## src/rtl/reel_controller.sv

```systemverilog
// Three-reel slot controller: reels animate from the live digit, stop in a staggered sequence,
// and the final combination is scored. Define REEL_CREDIT_EN to add a saturating credit counter.
module reel_controller #(
  parameter int SPIN_CYCLES    = 100,
  parameter int STAGGER_CYCLES = 50,
  parameter int CNT_W          = 16
) (
  input  logic       clk,
  input  logic       rst,
  input  logic       spin,
  input  logic [3:0] random_number,
  output logic [3:0] reel0,
  output logic [3:0] reel1,
  output logic [3:0] reel2,
  output logic       busy,
  output logic       result_valid,
  output logic       jackpot,
  output logic       pair
`ifdef REEL_CREDIT_EN
  ,
  output logic [7:0] credits
`endif
);

  typedef enum logic [2:0] {IDLE, SPIN, STOP1, STOP2, EVAL} state_t;

  state_t           state, state_next;
  logic [CNT_W-1:0] timer;
  logic             spin_q;
  logic             spin_rise;
  logic             can_accept;
  logic             accept;
  logic             spin_done;
  logic             stagger_done;
  logic [3:0]       digit;
  logic             eval_jackpot;
  logic             eval_pair;

  assign spin_rise    = spin & ~spin_q;
  // The generator may glitch above 9; fold those codes back into 0-5.
  assign digit        = (random_number >= 4'd10) ? (random_number - 4'd10) : random_number;
  assign spin_done    = (timer == CNT_W'(SPIN_CYCLES - 1));
  assign stagger_done = (timer == CNT_W'(STAGGER_CYCLES - 1));
  assign eval_jackpot = (reel0 == reel1) && (reel1 == reel2);
  assign eval_pair    = !eval_jackpot &&
                        ((reel0 == reel1) || (reel1 == reel2) || (reel0 == reel2));

`ifdef REEL_CREDIT_EN
  logic [8:0] credit_sum;

  assign can_accept = (credits != 8'd0);
  assign credit_sum = {1'b0, credits} +
                      (eval_jackpot ? 9'd50 : (eval_pair ? 9'd5 : 9'd0));
`else
  assign can_accept = 1'b1;
`endif

  always_ff @(posedge clk or posedge rst) begin
    if (rst) state <= IDLE;
    else     state <= state_next;
  end

  always_comb begin
    state_next = state;
    accept     = 1'b0;
    case (state)
      IDLE: begin
        if (spin_rise && can_accept) begin
          accept     = 1'b1;
          state_next = SPIN;
        end
      end
      SPIN:    if (spin_done)    state_next = STOP1;
      STOP1:   if (stagger_done) state_next = STOP2;
      STOP2:   if (stagger_done) state_next = EVAL;
      EVAL:    state_next = IDLE;
      default: state_next = IDLE;
    endcase
  end

  // Each reel keeps loading the live digit until its stop cycle; the last load is its final value.
  always_ff @(posedge clk or posedge rst) begin
    if (rst) begin
      spin_q       <= 1'b0;
      timer        <= '0;
      reel0        <= 4'd0;
      reel1        <= 4'd0;
      reel2        <= 4'd0;
      busy         <= 1'b0;
      result_valid <= 1'b0;
      jackpot      <= 1'b0;
      pair         <= 1'b0;
`ifdef REEL_CREDIT_EN
      credits      <= 8'd10;
`endif
    end else begin
      spin_q       <= spin;
      result_valid <= 1'b0;
      case (state)
        IDLE: begin
          if (accept) begin
            timer   <= '0;
            busy    <= 1'b1;
            jackpot <= 1'b0;
            pair    <= 1'b0;
`ifdef REEL_CREDIT_EN
            credits <= credits - 8'd1;
`endif
          end
        end
        SPIN: begin
          reel0 <= digit;
          reel1 <= digit;
          reel2 <= digit;
          timer <= spin_done ? '0 : timer + 1'b1;
        end
        STOP1: begin
          reel1 <= digit;
          reel2 <= digit;
          timer <= stagger_done ? '0 : timer + 1'b1;
        end
        STOP2: begin
          reel2 <= digit;
          timer <= stagger_done ? '0 : timer + 1'b1;
        end
        EVAL: begin
          jackpot      <= eval_jackpot;
          pair         <= eval_pair;
          result_valid <= 1'b1;
          busy         <= 1'b0;
`ifdef REEL_CREDIT_EN
          credits      <= credit_sum[8] ? 8'd255 : credit_sum[7:0];
`endif
        end
        default: ;
      endcase
    end
  end

endmodule

```

## config.mk

```make
export PLATFORM = ihp-sg13g2
export DESIGN_NAME = reel_controller
export DESIGN_NICKNAME = d
export VERILOG_FILES = /design/src/rtl/reel_controller.sv
export SDC_FILE = /design/constraint.sdc
export NUM_CORES = 1
export LEC_CHECK = 0
export BUFFER_PORTS_ARGS = -buffer_cell sg13g2_buf_2
export CAP_MARGIN = 10
export CORE_MARGIN = 25
export CORE_UTILIZATION = 30
export DETAILED_ROUTE_END_ITERATION = 10
export SLEW_MARGIN = 20
export SYNTH_ARGS = -nofsm -noshare
export SYNTH_HDL_FRONTEND = slang
export SYNTH_SLANG_ARGS = --single-unit
```

## constraint.sdc

```tcl
create_clock -name clk -period 1.47 [get_ports clk]
set_input_delay 0.147 -clock clk [delete_from_list [all_inputs] [get_ports clk]]
set_output_delay 0.147 -clock clk [all_outputs]
set_load 0.02 [all_outputs]
```

# == Word level (Yosys, flattened, before mapping) ==
# Index checks and enable logic that the tools add are counted.
# Widths: inputs -> output; s select.
# totals
regBits,36
in_bits,7
output_inout_bits,16
elab_cells,61
# classes
addsub,2
magnitude_cmp,1
eq_ne,14
mux,18
n_bitwise,2
n_reduce_logical,14
# ops
operator,n
$mux 16,3
$pmux 16 s3,1
$add 16x1->16 const B,1
$eq 16x6->1 const B,1
$eq 16x7->1 const B,1
$eq 4x4->1,3
$mux 3,4
$pmux 3 s4,1
$ne 2x2->1 const B,5
$eq 3x2->1 const B,2
$pmux 1 s2,3
$mux 1,5
$ge 4x4->1 const B,1
$mux 4,1
$reduce_and 2->1,2
$reduce_and 4->1,1
$reduce_or 2->1,2
$sub 4x4->4 const B,1
$eq 3x1->1 const B,1
$eq 3x3->1 const B,1
$logic_not 3->1,1
$reduce_bool 3->1,1
$reduce_or 3->1,1
$logic_and 1x1->1,2
5 further kinds,6

# == Logic depth before layout (Yosys ltp) ==
# Gate-level depths: netlist of run 1.
# logic_depth
ltp_word,6
ltp_mapped,7
mapped_depth_nobuf,5

# == Worst setup path after synthesis of run 1 ==
# Ideal clock, no wire load.
# synth_path
path_type,register to register
start,reg timer[0]
end,reg timer[15]
arrival_time_ns,1.024
t_required_ns,1.342
slack_ns,0.318
stages_incl_launch_ff,6
path_buffers,0
cell_sequence,dfrbpq_1 > nand4_1 > nor4_2 > nand2_2 > or3_1 > a21oi_1
# synth_between
elab_chain_cells,3
# synth_lines
item,line_no,source
"start, declared",28,logic [CNT_W-1:0] timer;
"start signal, assigned",115,timer <= spin_done ? '0 : timer + 1'b1;
"start signal, assigned",120,timer <= stagger_done ? '0 : timer + 1'b1;
"start signal, assigned",124,timer <= stagger_done ? '0 : timer + 1'b1;
$add 16x1->16 (tied with other cells),"115, 120, 124",
$mux 16 (on tied branches),"115, 120, 124",
$pmux 16 s3 (*),99,case (state)
# Mark *: on every way between the ends. The rest lies on a longest branch, timed or not.
# A chain may end at the register's enable or synchronous reset.

# == Worst setup path in the final report of run 1 ==
# layout_path
start,reg timer[12]
end,reg timer[1]
# layout_between
elab_chain_cells,3
# layout_lines
item,line_no
$eq 16x7->1 or $eq 16x6->1 (tied branches),"42, 43"
$mux 16 (on tied branches),"115, 120, 124"
$pmux 16 s3 (*),99
# Marked as above.

==> reports/results.ini, run 1 <==
[clock_tree]
cts_buffers=9
cts_root_buffer=buf_4
post-cts-setup-buffers=0
tritoncts=built
cts_buffer_depth=2
clk_latency_ns=0.23
htreeDepth=3
cts_sinks=36
cts_resized=0
path_clk_slew_ns=0.04

[timing]
setup_ws_ns=0.192
rsz0062_at_grt=false
fin_crit_ns=1.28
slew_violations=0
min_period_over_period_pct=87.0
setup_tns_ns=0
timing.slew.headroom_pct=88.6
drv_fanout=0
finClkSkew_ns=0.00521
finalHoldViolCount=0
tightest_slew_ns=0.286
fmax_ghz=0.782
setup_violations=0

[setup_path]
crit_fanout=6
crit_chain=or4_1 > nor4_2 > nand4_1 > a21oi_1 > o21ai_1
worstPathRequired_ns=1.58
endpoint_kind=flip-flop
start_kind=flip-flop
crit_type=flip-flop to flip-flop
critPathBufInv=0
slowest_stage=nand4_1
crit_family=simple AND/OR/NAND/NOR gates
critPathMaxStageDelay_ns=0.27
worstPathArrival_ns=1.39
r2r_setup_slack_ns=0.19

[route]
drtPass1Iterations=4
avgRoutedWirePerCell_um=24.2
drc_errors=0
wirelength_mm=5.81
wl_metal2_mm=3.39
wl_metal4_um=82
vias=1478
drtIter0Drc=76
antenna_left=0
avgViaCountPerCell=6.16
wl_metal3_mm=2.33

[logic_synthesis]
syn_inst=192
synth_seq_cells=36
synth_area_leaders=dfrbpq_1, xor2_1, mux2_1, nor2_1, nand2_1
yosysWarnings=1
netlist_area_um2=3400
synth_top_area_share_pct=51.9
synth_area_leader_cell=dfrbpq_1
ys_types=30
yosysSeqAreaShare_pct=51.9
syn_area_per_cell_um2=17.7
synth_nets=199

[placed_design]
placedInstanceArea_um2=3690
dp_hpwl_mm=4.50
pre_cts_ws_ns=0.234
io_buffers=22
dp_cells=226
routabilityCongestion=0.473

[power_and_ir_drop]
seqPwrFrac_pct=70.7
p_int_mw=1.58
p_leak_nw=445
switching_share_pct=15.4
power_frac_clock_pct=24.5
combinationalPowerShare_pct=4.8
vdd_drop_max_v=0.00338
p_sw_uw=289
power.density_nw_per_um2=485

[finish]
multiInputGateArea_um2=1570
syn2layout_area_growth_pct=13.5
layout.nets=245
final_common_cell=dfrbpq_1
num-fill-cells=706
layout-drive-gt1-share_pct=16.3
final_cell_area_um2=3860
seq_area_um2=1760
mostFrequentLayoutCells=dfrbpq_1, buf_2, xor2_1
antenna_cells=0
final_cells=240

[die]
initial_core_util_pct=31.5
io_pins=23
taps=0
core_region_area_um2=10800
die_h_um=156
rows=27
dieArea_um2=24500
die_w_um=156

[global_routing]
grt_usage_pct=3.58
grt_pass1_wl_mm=9.39
grt_pass1_vias=1517
grt_start_max_net_pins=9
overflow=0
antenna_found_initial=0

[job]
cap_violations=0

[outcome]
outcome=complete, no violations

[min_path]
hold_path_class=input port to flip-flop

synth_stat cells (all sizes together):
cell type and number:
a21o 2, a21oi 10, a221oi 1, and2 4, and3 1, buf 3
dfrbpq 36, inv 7, mux2 12, nand2 16, nand2b 8, nand3 10
nand3b 2, nand4 6, nor2 17, nor2b 2, nor3 11, nor4 6
o21ai 12, or2 4, or3 1, or4 1, xnor2 2, xor2 18
path summary, 6_finish.rpt:
check / start / to / depth (start not counted)
setup reg to reg: timer[12] / timer[1] / 5
hold / removal: random_number[0] / reel2[0] / 2
hold reg to reg: busy / busy / 2
max in group asynchronous: rst / timer[15] / 4
min in group asynchronous: rst / state[0] / 2
setup / recovery: timer[12] / timer[1] / 5
layer usage:
metal | part of all wire, % | up-vias | track usage [%]
Metal5 | 0.086 | - | 0
Metal4 | 1.4 | 2 | 0
Metal3 | 40 | 29 | 5.14
Metal2 | 58 | 656 | 9.73
Metal1 | - | 791 | -
sequential cells by signal, indices dropped and copies added (netlist names):
| name | count |
|---|---|
| reel1 | 4 |
| spin_q | 1 |
| jackpot | 1 |
| busy | 1 |
| reel2 | 4 |
| state | 3 |
| reel0 | 4 |
| pair | 1 |
| timer | 16 |
| result_valid | 1 |
what timing repair did:
item / CTS / global route
setup endpoints to repair: 0 / 0
hold buffers: 0 / 1
hold endpoints to repair: 0 / 1
area by class of cell:
cell class | instances | area share (%)
Inverter | 7 | 0.988
Timing Repair Buffer | 38 | 8.52
Multi-Input combinational cell | 146 | 40.8
Clock inverter | 4 | 0.565
Clock buffer | 9 | 3.39
Sequential cell | 36 | 45.7
power groups by stage:
stage	logic, mW	registers, mW	clock network [mW]
4_1_cts	0.0902	1.32	0.469
3_3_place_gp	0.0887	1.34	0
2_1_floorplan	0.0450	1.34	0
3_5_place_dp	0.0898	1.34	0
5_1_grt	0.100	1.32	0.515
6_report	0.0904	1.32	0.458
cells by family (layout without fill, tap and decap cells):
| kind of cell | after synthesis | count (layout) | synth area share (%) |
|---|---|---|---|
| AND/OR/NAND/NOR | 89 | 89 | 24.1 |
| XOR/XNOR | 20 | 20 | 8.54 |
| multiplexers | 12 | 12 | 6.41 |
| flip-flops | 36 | 36 | 51.9 |
| AO/OA/AOI/OAI | 25 | 25 | 7.21 |
| buffers and inverters | 10 | 58 | 1.82 |
stage by stage:
stage | utilization (%) | hold WS (ns) | power (mW)
5_1_grt | 35.8 | 0.0867 | 1.94
3_3_place_gp | 34.2 | 0.250 | 1.42
6_report | 35.8 | 0.120 | 1.87
2_1_floorplan | - | 0.179 | 1.39
4_1_cts | 35.6 | 0.00258 | 1.88
3_5_place_dp | 34.2 | 0.251 | 1.43
Power figures use the tool's default switching activity.
==> run 2, diff against run 1 <==
--- a/config.mk
+++ b/config.mk
@@ -10,6 +10,7 @@
 export CORE_MARGIN = 25
 export CORE_UTILIZATION = 30
 export DETAILED_ROUTE_END_ITERATION = 10
+export REMOVE_ABC_BUFFERS = 1
 export SLEW_MARGIN = 20
 export SYNTH_ARGS = -nofsm -noshare
 export SYNTH_HDL_FRONTEND = slang
==> reports/results.ini, run 2 (synthesis gave the netlist of run 1 again) <==
[die]
initial_core_util_pct=31.5  ; unchanged
rows=27  ; unchanged
core_region_area_um2=10800  ; unchanged
die_w_um=156  ; unchanged
dieArea_um2=24500  ; unchanged
die_h_um=156  ; unchanged
taps=0  ; unchanged
io_pins=23  ; unchanged

[min_path]
min-delay-start=random_number[0]  ; unchanged
hold_path_class=input port to flip-flop  ; unchanged

[finish]
layout-drive-gt1-share_pct=15.4  ; was 16.3%
mostFrequentLayoutCells=dfrbpq_1, buf_2, xor2_1  ; unchanged
syn2layout_area_growth_pct=13.6  ; was 13.5%
largest-register=timer  ; unchanged
largest_register_ffs=16  ; unchanged
antenna_cells=0  ; unchanged
layout.nets=246  ; was 245
final_common_cell=dfrbpq_1  ; unchanged
final_cells=241  ; was 240

[clock_tree]
cts_root_buffer=buf_4  ; unchanged
cts_sinks=36  ; unchanged
cts_buffers=9  ; unchanged
cts_resized=0  ; unchanged
clk_latency_ns=0.22  ; was 0.23 ns
cts_buffer_depth=2  ; unchanged
htreeDepth=3  ; unchanged
path_clk_slew_ns=0.04  ; about the same
tritoncts=built  ; unchanged

[timing]
setup_tns_ns=0  ; unchanged
rsz0062_at_grt=false  ; unchanged
drv_fanout=0  ; unchanged
timing.slew.headroom_pct=88.2  ; was 88.6%
min_period_over_period_pct=85.5  ; was 87.0%
finClkSkew_ns=0.00310  ; was 0.00521 ns
fin_crit_ns=1.26  ; was 1.28 ns
setup_violations=0  ; unchanged
fmax_ghz=0.796  ; was 0.782 GHz
slew_violations=0  ; unchanged
tightest_slew_ns=0.295  ; was 0.286 ns
finalHoldViolCount=0  ; unchanged

[route]
antenna_left=0  ; unchanged
wl_metal3_mm=2.41  ; was 2.33 mm
drc_errors=0  ; unchanged
avgRoutedWirePerCell_um=24.9  ; was 24.2 um
vias=1481  ; was 1478
wirelength_mm=6.00  ; was 5.81 mm
drtIter0Drc=80  ; was 76
wl_metal4_um=98  ; was 82 um
wl_metal2_mm=3.49  ; was 3.39 mm
highest_layer=Metal4  ; was Metal5
avgViaCountPerCell=6.15  ; was 6.16
drtPass1Iterations=4  ; unchanged

[global_routing]
grt_usage_pct=3.64  ; was 3.58%
grt_pass1_vias=1518  ; was 1517
antenna_found_initial=0  ; unchanged
grt_pass1_wl_mm=9.74  ; was 9.39 mm
grt_start_max_net_pins=9  ; unchanged
overflow=0  ; unchanged

[job]
cap_violations=0  ; unchanged

[placed_design]
routabilityCongestion=0.468  ; was 0.473
dp_cells=227  ; was 226
dp_hpwl_mm=4.63  ; was 4.50 mm
io_buffers=22  ; unchanged

[power_and_ir_drop]
p_leak_nw=445  ; about the same
p_sw_uw=295  ; was 289 uW
power.density_nw_per_um2=486  ; was 485 nW/um^2
combinationalPowerShare_pct=4.9  ; was 4.8%
power_frac_clock_pct=24.7  ; was 24.5%
switching_share_pct=15.7  ; was 15.4%
vdd_drop_max_v=0.00231  ; was 0.00338 V
p_int_mw=1.58  ; about the same
seqPwrFrac_pct=70.5  ; was 70.7%

[outcome]
outcome=complete, no violations  ; unchanged

[setup_path]
worstPathRequired_ns=1.55  ; was 1.58 ns
crit_fanout=7  ; was 6
reg2reg_from=timer[1]  ; was timer[12]
start_kind=flip-flop  ; unchanged
worstPathArrival_ns=1.34  ; was 1.39 ns
crit_type=flip-flop to flip-flop  ; unchanged
endpoint_kind=flip-flop  ; unchanged
critPathLaunch=timer[1]  ; was timer[12]

==> run 2: cell types whose count changed in the layout (fill, tap and decap cells not counted), sizes merged <==
cell and change:
buf +1
==> run 2: layout make-up <==
class,instances,area (um^2)
Multi-Input combinational cell,146,1570
Clock inverter,4,21.8
Fill cell,710,6920
Timing Repair Buffer,39,332
Sequential cell,36,1760
Inverter,7,38.1
Clock buffer,9,131
==> run 2: what timing repair did <==
action,4_1_cts,5_1_grt
hold endpoints to repair,0,1
hold buffers,0,1
setup buffers,0,0
==> run 2: stage by stage <==
step	instance area [um^2]	power [mW]	util [%]	hold WS [ns]	setup slack, ns
final	3860	1.88	35.8	0.134	0.213
after global routing	3860	1.95	35.8	0.109	0.0871
after CTS	3840	1.89	35.7	0.00941	0.237
after detailed placement	3690	1.43	34.2	0.250	0.249
after global placement	3690	1.43	34.2	0.251	0.281
after floorplan	3370	1.39	-	0.179	0.318
==> run 2: worst paths after layout <==
kind / depth (start not counted) / to / slack [ns]
setup / recovery: 4 / timer[13] / 0.21
hold / removal: 2 / reel1[0] / 0.13
setup reg to reg: 4 / timer[13] / 0.21
hold reg to reg: 2 / jackpot / 0.28
max in group asynchronous: 3 / timer[14] / 0.92
min in group asynchronous: 3 / timer[1] / 0.37
==> run 2: metal layers <==
metal,vias to the layer above,global-route usage [%]
Metal5,-,0
Metal2,673,9.86
Metal1,794,-
Metal3,14,5.26
Metal4,0,0
==> run 2: power groups by stage <==
stage | Sequential [mW] | Clock, mW | Combinational [mW]
global route | 1.32 | 0.525 | 0.100
CTS | 1.32 | 0.475 | 0.0911
floorplan | 1.34 | 0 | 0.0450
global placement | 1.34 | 0 | 0.0894
finish | 1.32 | 0.463 | 0.0911
detailed placement | 1.34 | 0 | 0.0908
==> run 2: worst max-delay path, cell delays in order (launching register included) <==
cell	delay [ns]
dfrbpq_1	0.25
nand4_1	0.24
nor4_2	0.29
nand2_1	0.19
o21ai_1	0.15
==> run 3, diff against run 2 <==
--- a/config.mk
+++ b/config.mk
@@ -7,9 +7,13 @@
 export LEC_CHECK = 0
 export BUFFER_PORTS_ARGS = -buffer_cell sg13g2_buf_2
 export CAP_MARGIN = 10
+export CELL_PAD_IN_SITES_DETAIL_PLACEMENT = 1
+export CELL_PAD_IN_SITES_GLOBAL_PLACEMENT = 2
 export CORE_MARGIN = 25
 export CORE_UTILIZATION = 30
 export DETAILED_ROUTE_END_ITERATION = 10
+export GPL_TIMING_DRIVEN = 0
+export PLACE_DENSITY_LB_ADDON = 0.1
 export REMOVE_ABC_BUFFERS = 1
 export SLEW_MARGIN = 20
 export SYNTH_ARGS = -nofsm -noshare
==> reports/results.ini, run 3 (synthesis gave the netlist of run 1 again) <==
[timing]
min_period_over_period_pct=90.9  ; was 85.5%
drv_fanout=0  ; unchanged
slew_violations=0  ; unchanged
tightest_slew_ns=0.473  ; was 0.295 ns
fin_crit_ns=1.34  ; was 1.26 ns
whs_ns=0.130  ; was 0.134 ns
finalHoldViolCount=0  ; unchanged
fmax_ghz=0.748  ; was 0.796 GHz
finClkSkew_ns=0.00501  ; was 0.00310 ns
setup_violations=0  ; unchanged
setup_tns_ns=0  ; unchanged
timing.slew.headroom_pct=81.1  ; was 88.2%

[route]
drtIter0Drc=63  ; was 80
drtPass1Iterations=4  ; unchanged
vias=1517  ; was 1481
antenna_left=0  ; unchanged
drc_errors=0  ; unchanged
avgRoutedWirePerCell_um=29.9  ; was 24.9 um
wirelength_mm=7.11  ; was 6.00 mm
avgViaCountPerCell=6.37  ; was 6.15

[finish]
syn2layout_area_growth_pct=13.3  ; was 13.6%
largest_register_ffs=16  ; unchanged
layout-drive-gt1-share_pct=16.8  ; was 15.4%
largest-register=timer  ; unchanged
antenna_cells=0  ; unchanged
layout.nets=243  ; was 246
final_common_cell=dfrbpq_1  ; unchanged
num-fill-cells=770  ; was 710
mostFrequentLayoutCells=dfrbpq_1, buf_2, xor2_1  ; unchanged
final_cells=238  ; was 241

[job]
cap_violations=0  ; unchanged

[die]
initial_core_util_pct=31.5  ; unchanged
core_region_area_um2=10800  ; unchanged
die_w_um=156  ; unchanged
taps=0  ; unchanged
dieArea_um2=24500  ; unchanged
die_h_um=156  ; unchanged
io_pins=23  ; unchanged
rows=27  ; unchanged

[setup_path]
endpoint_kind=flip-flop  ; unchanged
worstPathArrival_ns=1.45  ; was 1.34 ns
crit_fanout=8  ; was 7
start_kind=flip-flop  ; unchanged
worstPathRequired_ns=1.58  ; was 1.55 ns
reg2reg_depth=7  ; was 4
crit_type=flip-flop to flip-flop  ; unchanged

[clock_tree]
cts_buffer_depth=2  ; unchanged
cts_buffers=9  ; unchanged
tritoncts=built  ; unchanged
htreeDepth=3  ; unchanged
path_clk_slew_ns=0.04  ; about the same
clk_latency_ns=0.23  ; was 0.22 ns
cts_sinks=36  ; unchanged
cts_root_buffer=buf_4  ; unchanged

[global_routing]
grt_start_max_net_pins=9  ; unchanged
overflow=0  ; unchanged
grt_usage_pct=4.24  ; was 3.64%
antenna_found_initial=0  ; unchanged
grt_pass1_wl_mm=11.2  ; was 9.74 mm
grt_pass1_vias=1614  ; was 1518

[outcome]
outcome=complete, no violations  ; unchanged

[placed_design]
routabilityCongestion=0.522  ; was 0.468
io_buffers=22  ; unchanged
dp_cells=222  ; was 227
dp_hpwl_mm=5.48  ; was 4.63 mm

[power_and_ir_drop]
power_frac_clock_pct=25.0  ; was 24.7%
vdd_drop_max_v=0.00251  ; was 0.00231 V
p_leak_nw=428  ; was 445 nW
combinationalPowerShare_pct=5.0  ; was 4.9%
power.density_nw_per_um2=490  ; was 486 nW/um^2
seqPwrFrac_pct=70.0  ; was 70.5%
p_int_mw=1.58  ; about the same
p_sw_uw=307  ; was 295 uW
switching_share_pct=16.3  ; was 15.7%

[min_path]
whs_path_depth=2  ; unchanged
hold_path_class=input port to flip-flop  ; unchanged

## run 3: cell types whose count changed in the layout (fill, tap and decap cells not counted)
cell,previous run,this run
buf_2,22,23
buf_1,16,12
nor3_2,0,1
nor3_1,11,10
nor2_2,1,2
nor2_1,16,15
## run 3: worst max-delay path, stage by stage, from the launching register on
cell      delay, ns
dfrbpq_1       0.19
buf_1          0.18
nor2_2         0.14
a21o_1         0.14
buf_1          0.16
nor3_1         0.22
xnor2_1        0.14
nor2_1         0.05
## run 3: repair_timing
action | in CTS | in global routing
hold buffers | 0 | 1
resized for setup | 0 | 3
setup buffers | 1 | 1
pin swaps | 1 | 1
hold endpoints to repair | 0 | 1
endpoints found under the setup margin | 3 | 8
## run 3: routing by layer
layer	part of all wire [%]	vias up	wire length, um	GRT usage [%]
Metal3	43	11	3020	6.10
Metal1	-	790	-	-
Metal4	0.58	0	41	0.0754
Metal2	57	716	4040	11.4
Metal5	0	-	0	0
## run 3: layout make-up
cell class                 count  area, um^2  area share (%)
clock buffer                   9         131            3.39
clock inverter                 4        21.8           0.566
inverter                       7        38.1           0.990
multi-input combinational    146        1580            41.1
timing repair buffer          36         312            8.11
sequential                    36        1760            45.8
## run 3: per-stage QoR
stage	power, mW	area, um^2	util (%)	worst slack, ns
2_1_floorplan	1.39	3370	-	0.318
3_3_place_gp	1.42	3570	33.2	0.0530
3_5_place_dp	1.43	3650	33.9	0.00982
4_1_cts	1.90	3810	35.4	0.0510
5_1_grt	1.96	3850	35.7	-0.00138
6_report	1.89	3850	35.7	0.134
## run 3: path summary, 6_finish.rpt
path	end	from	slack, ns
max in group asynchronous	timer[14]	rst	0.60
min in group asynchronous	timer[9]	rst	0.27
hold / removal	reel0[0]	random_number[0]	0.13
hold reg to reg	jackpot	jackpot	0.28
setup / recovery	timer[6]	state[1]	0.13
setup reg to reg	timer[6]	state[1]	0.13
## run 3: power by group through the flow
stage,clock (mW),combinational (mW),sequential (mW)
final,0.472,0.0938,1.32
after detailed placement,0,0.0933,1.34
after CTS,0.489,0.0943,1.32
after floorplan,0,0.0450,1.34
after global routing,0.534,0.104,1.32
after global placement,0,0.0874,1.34
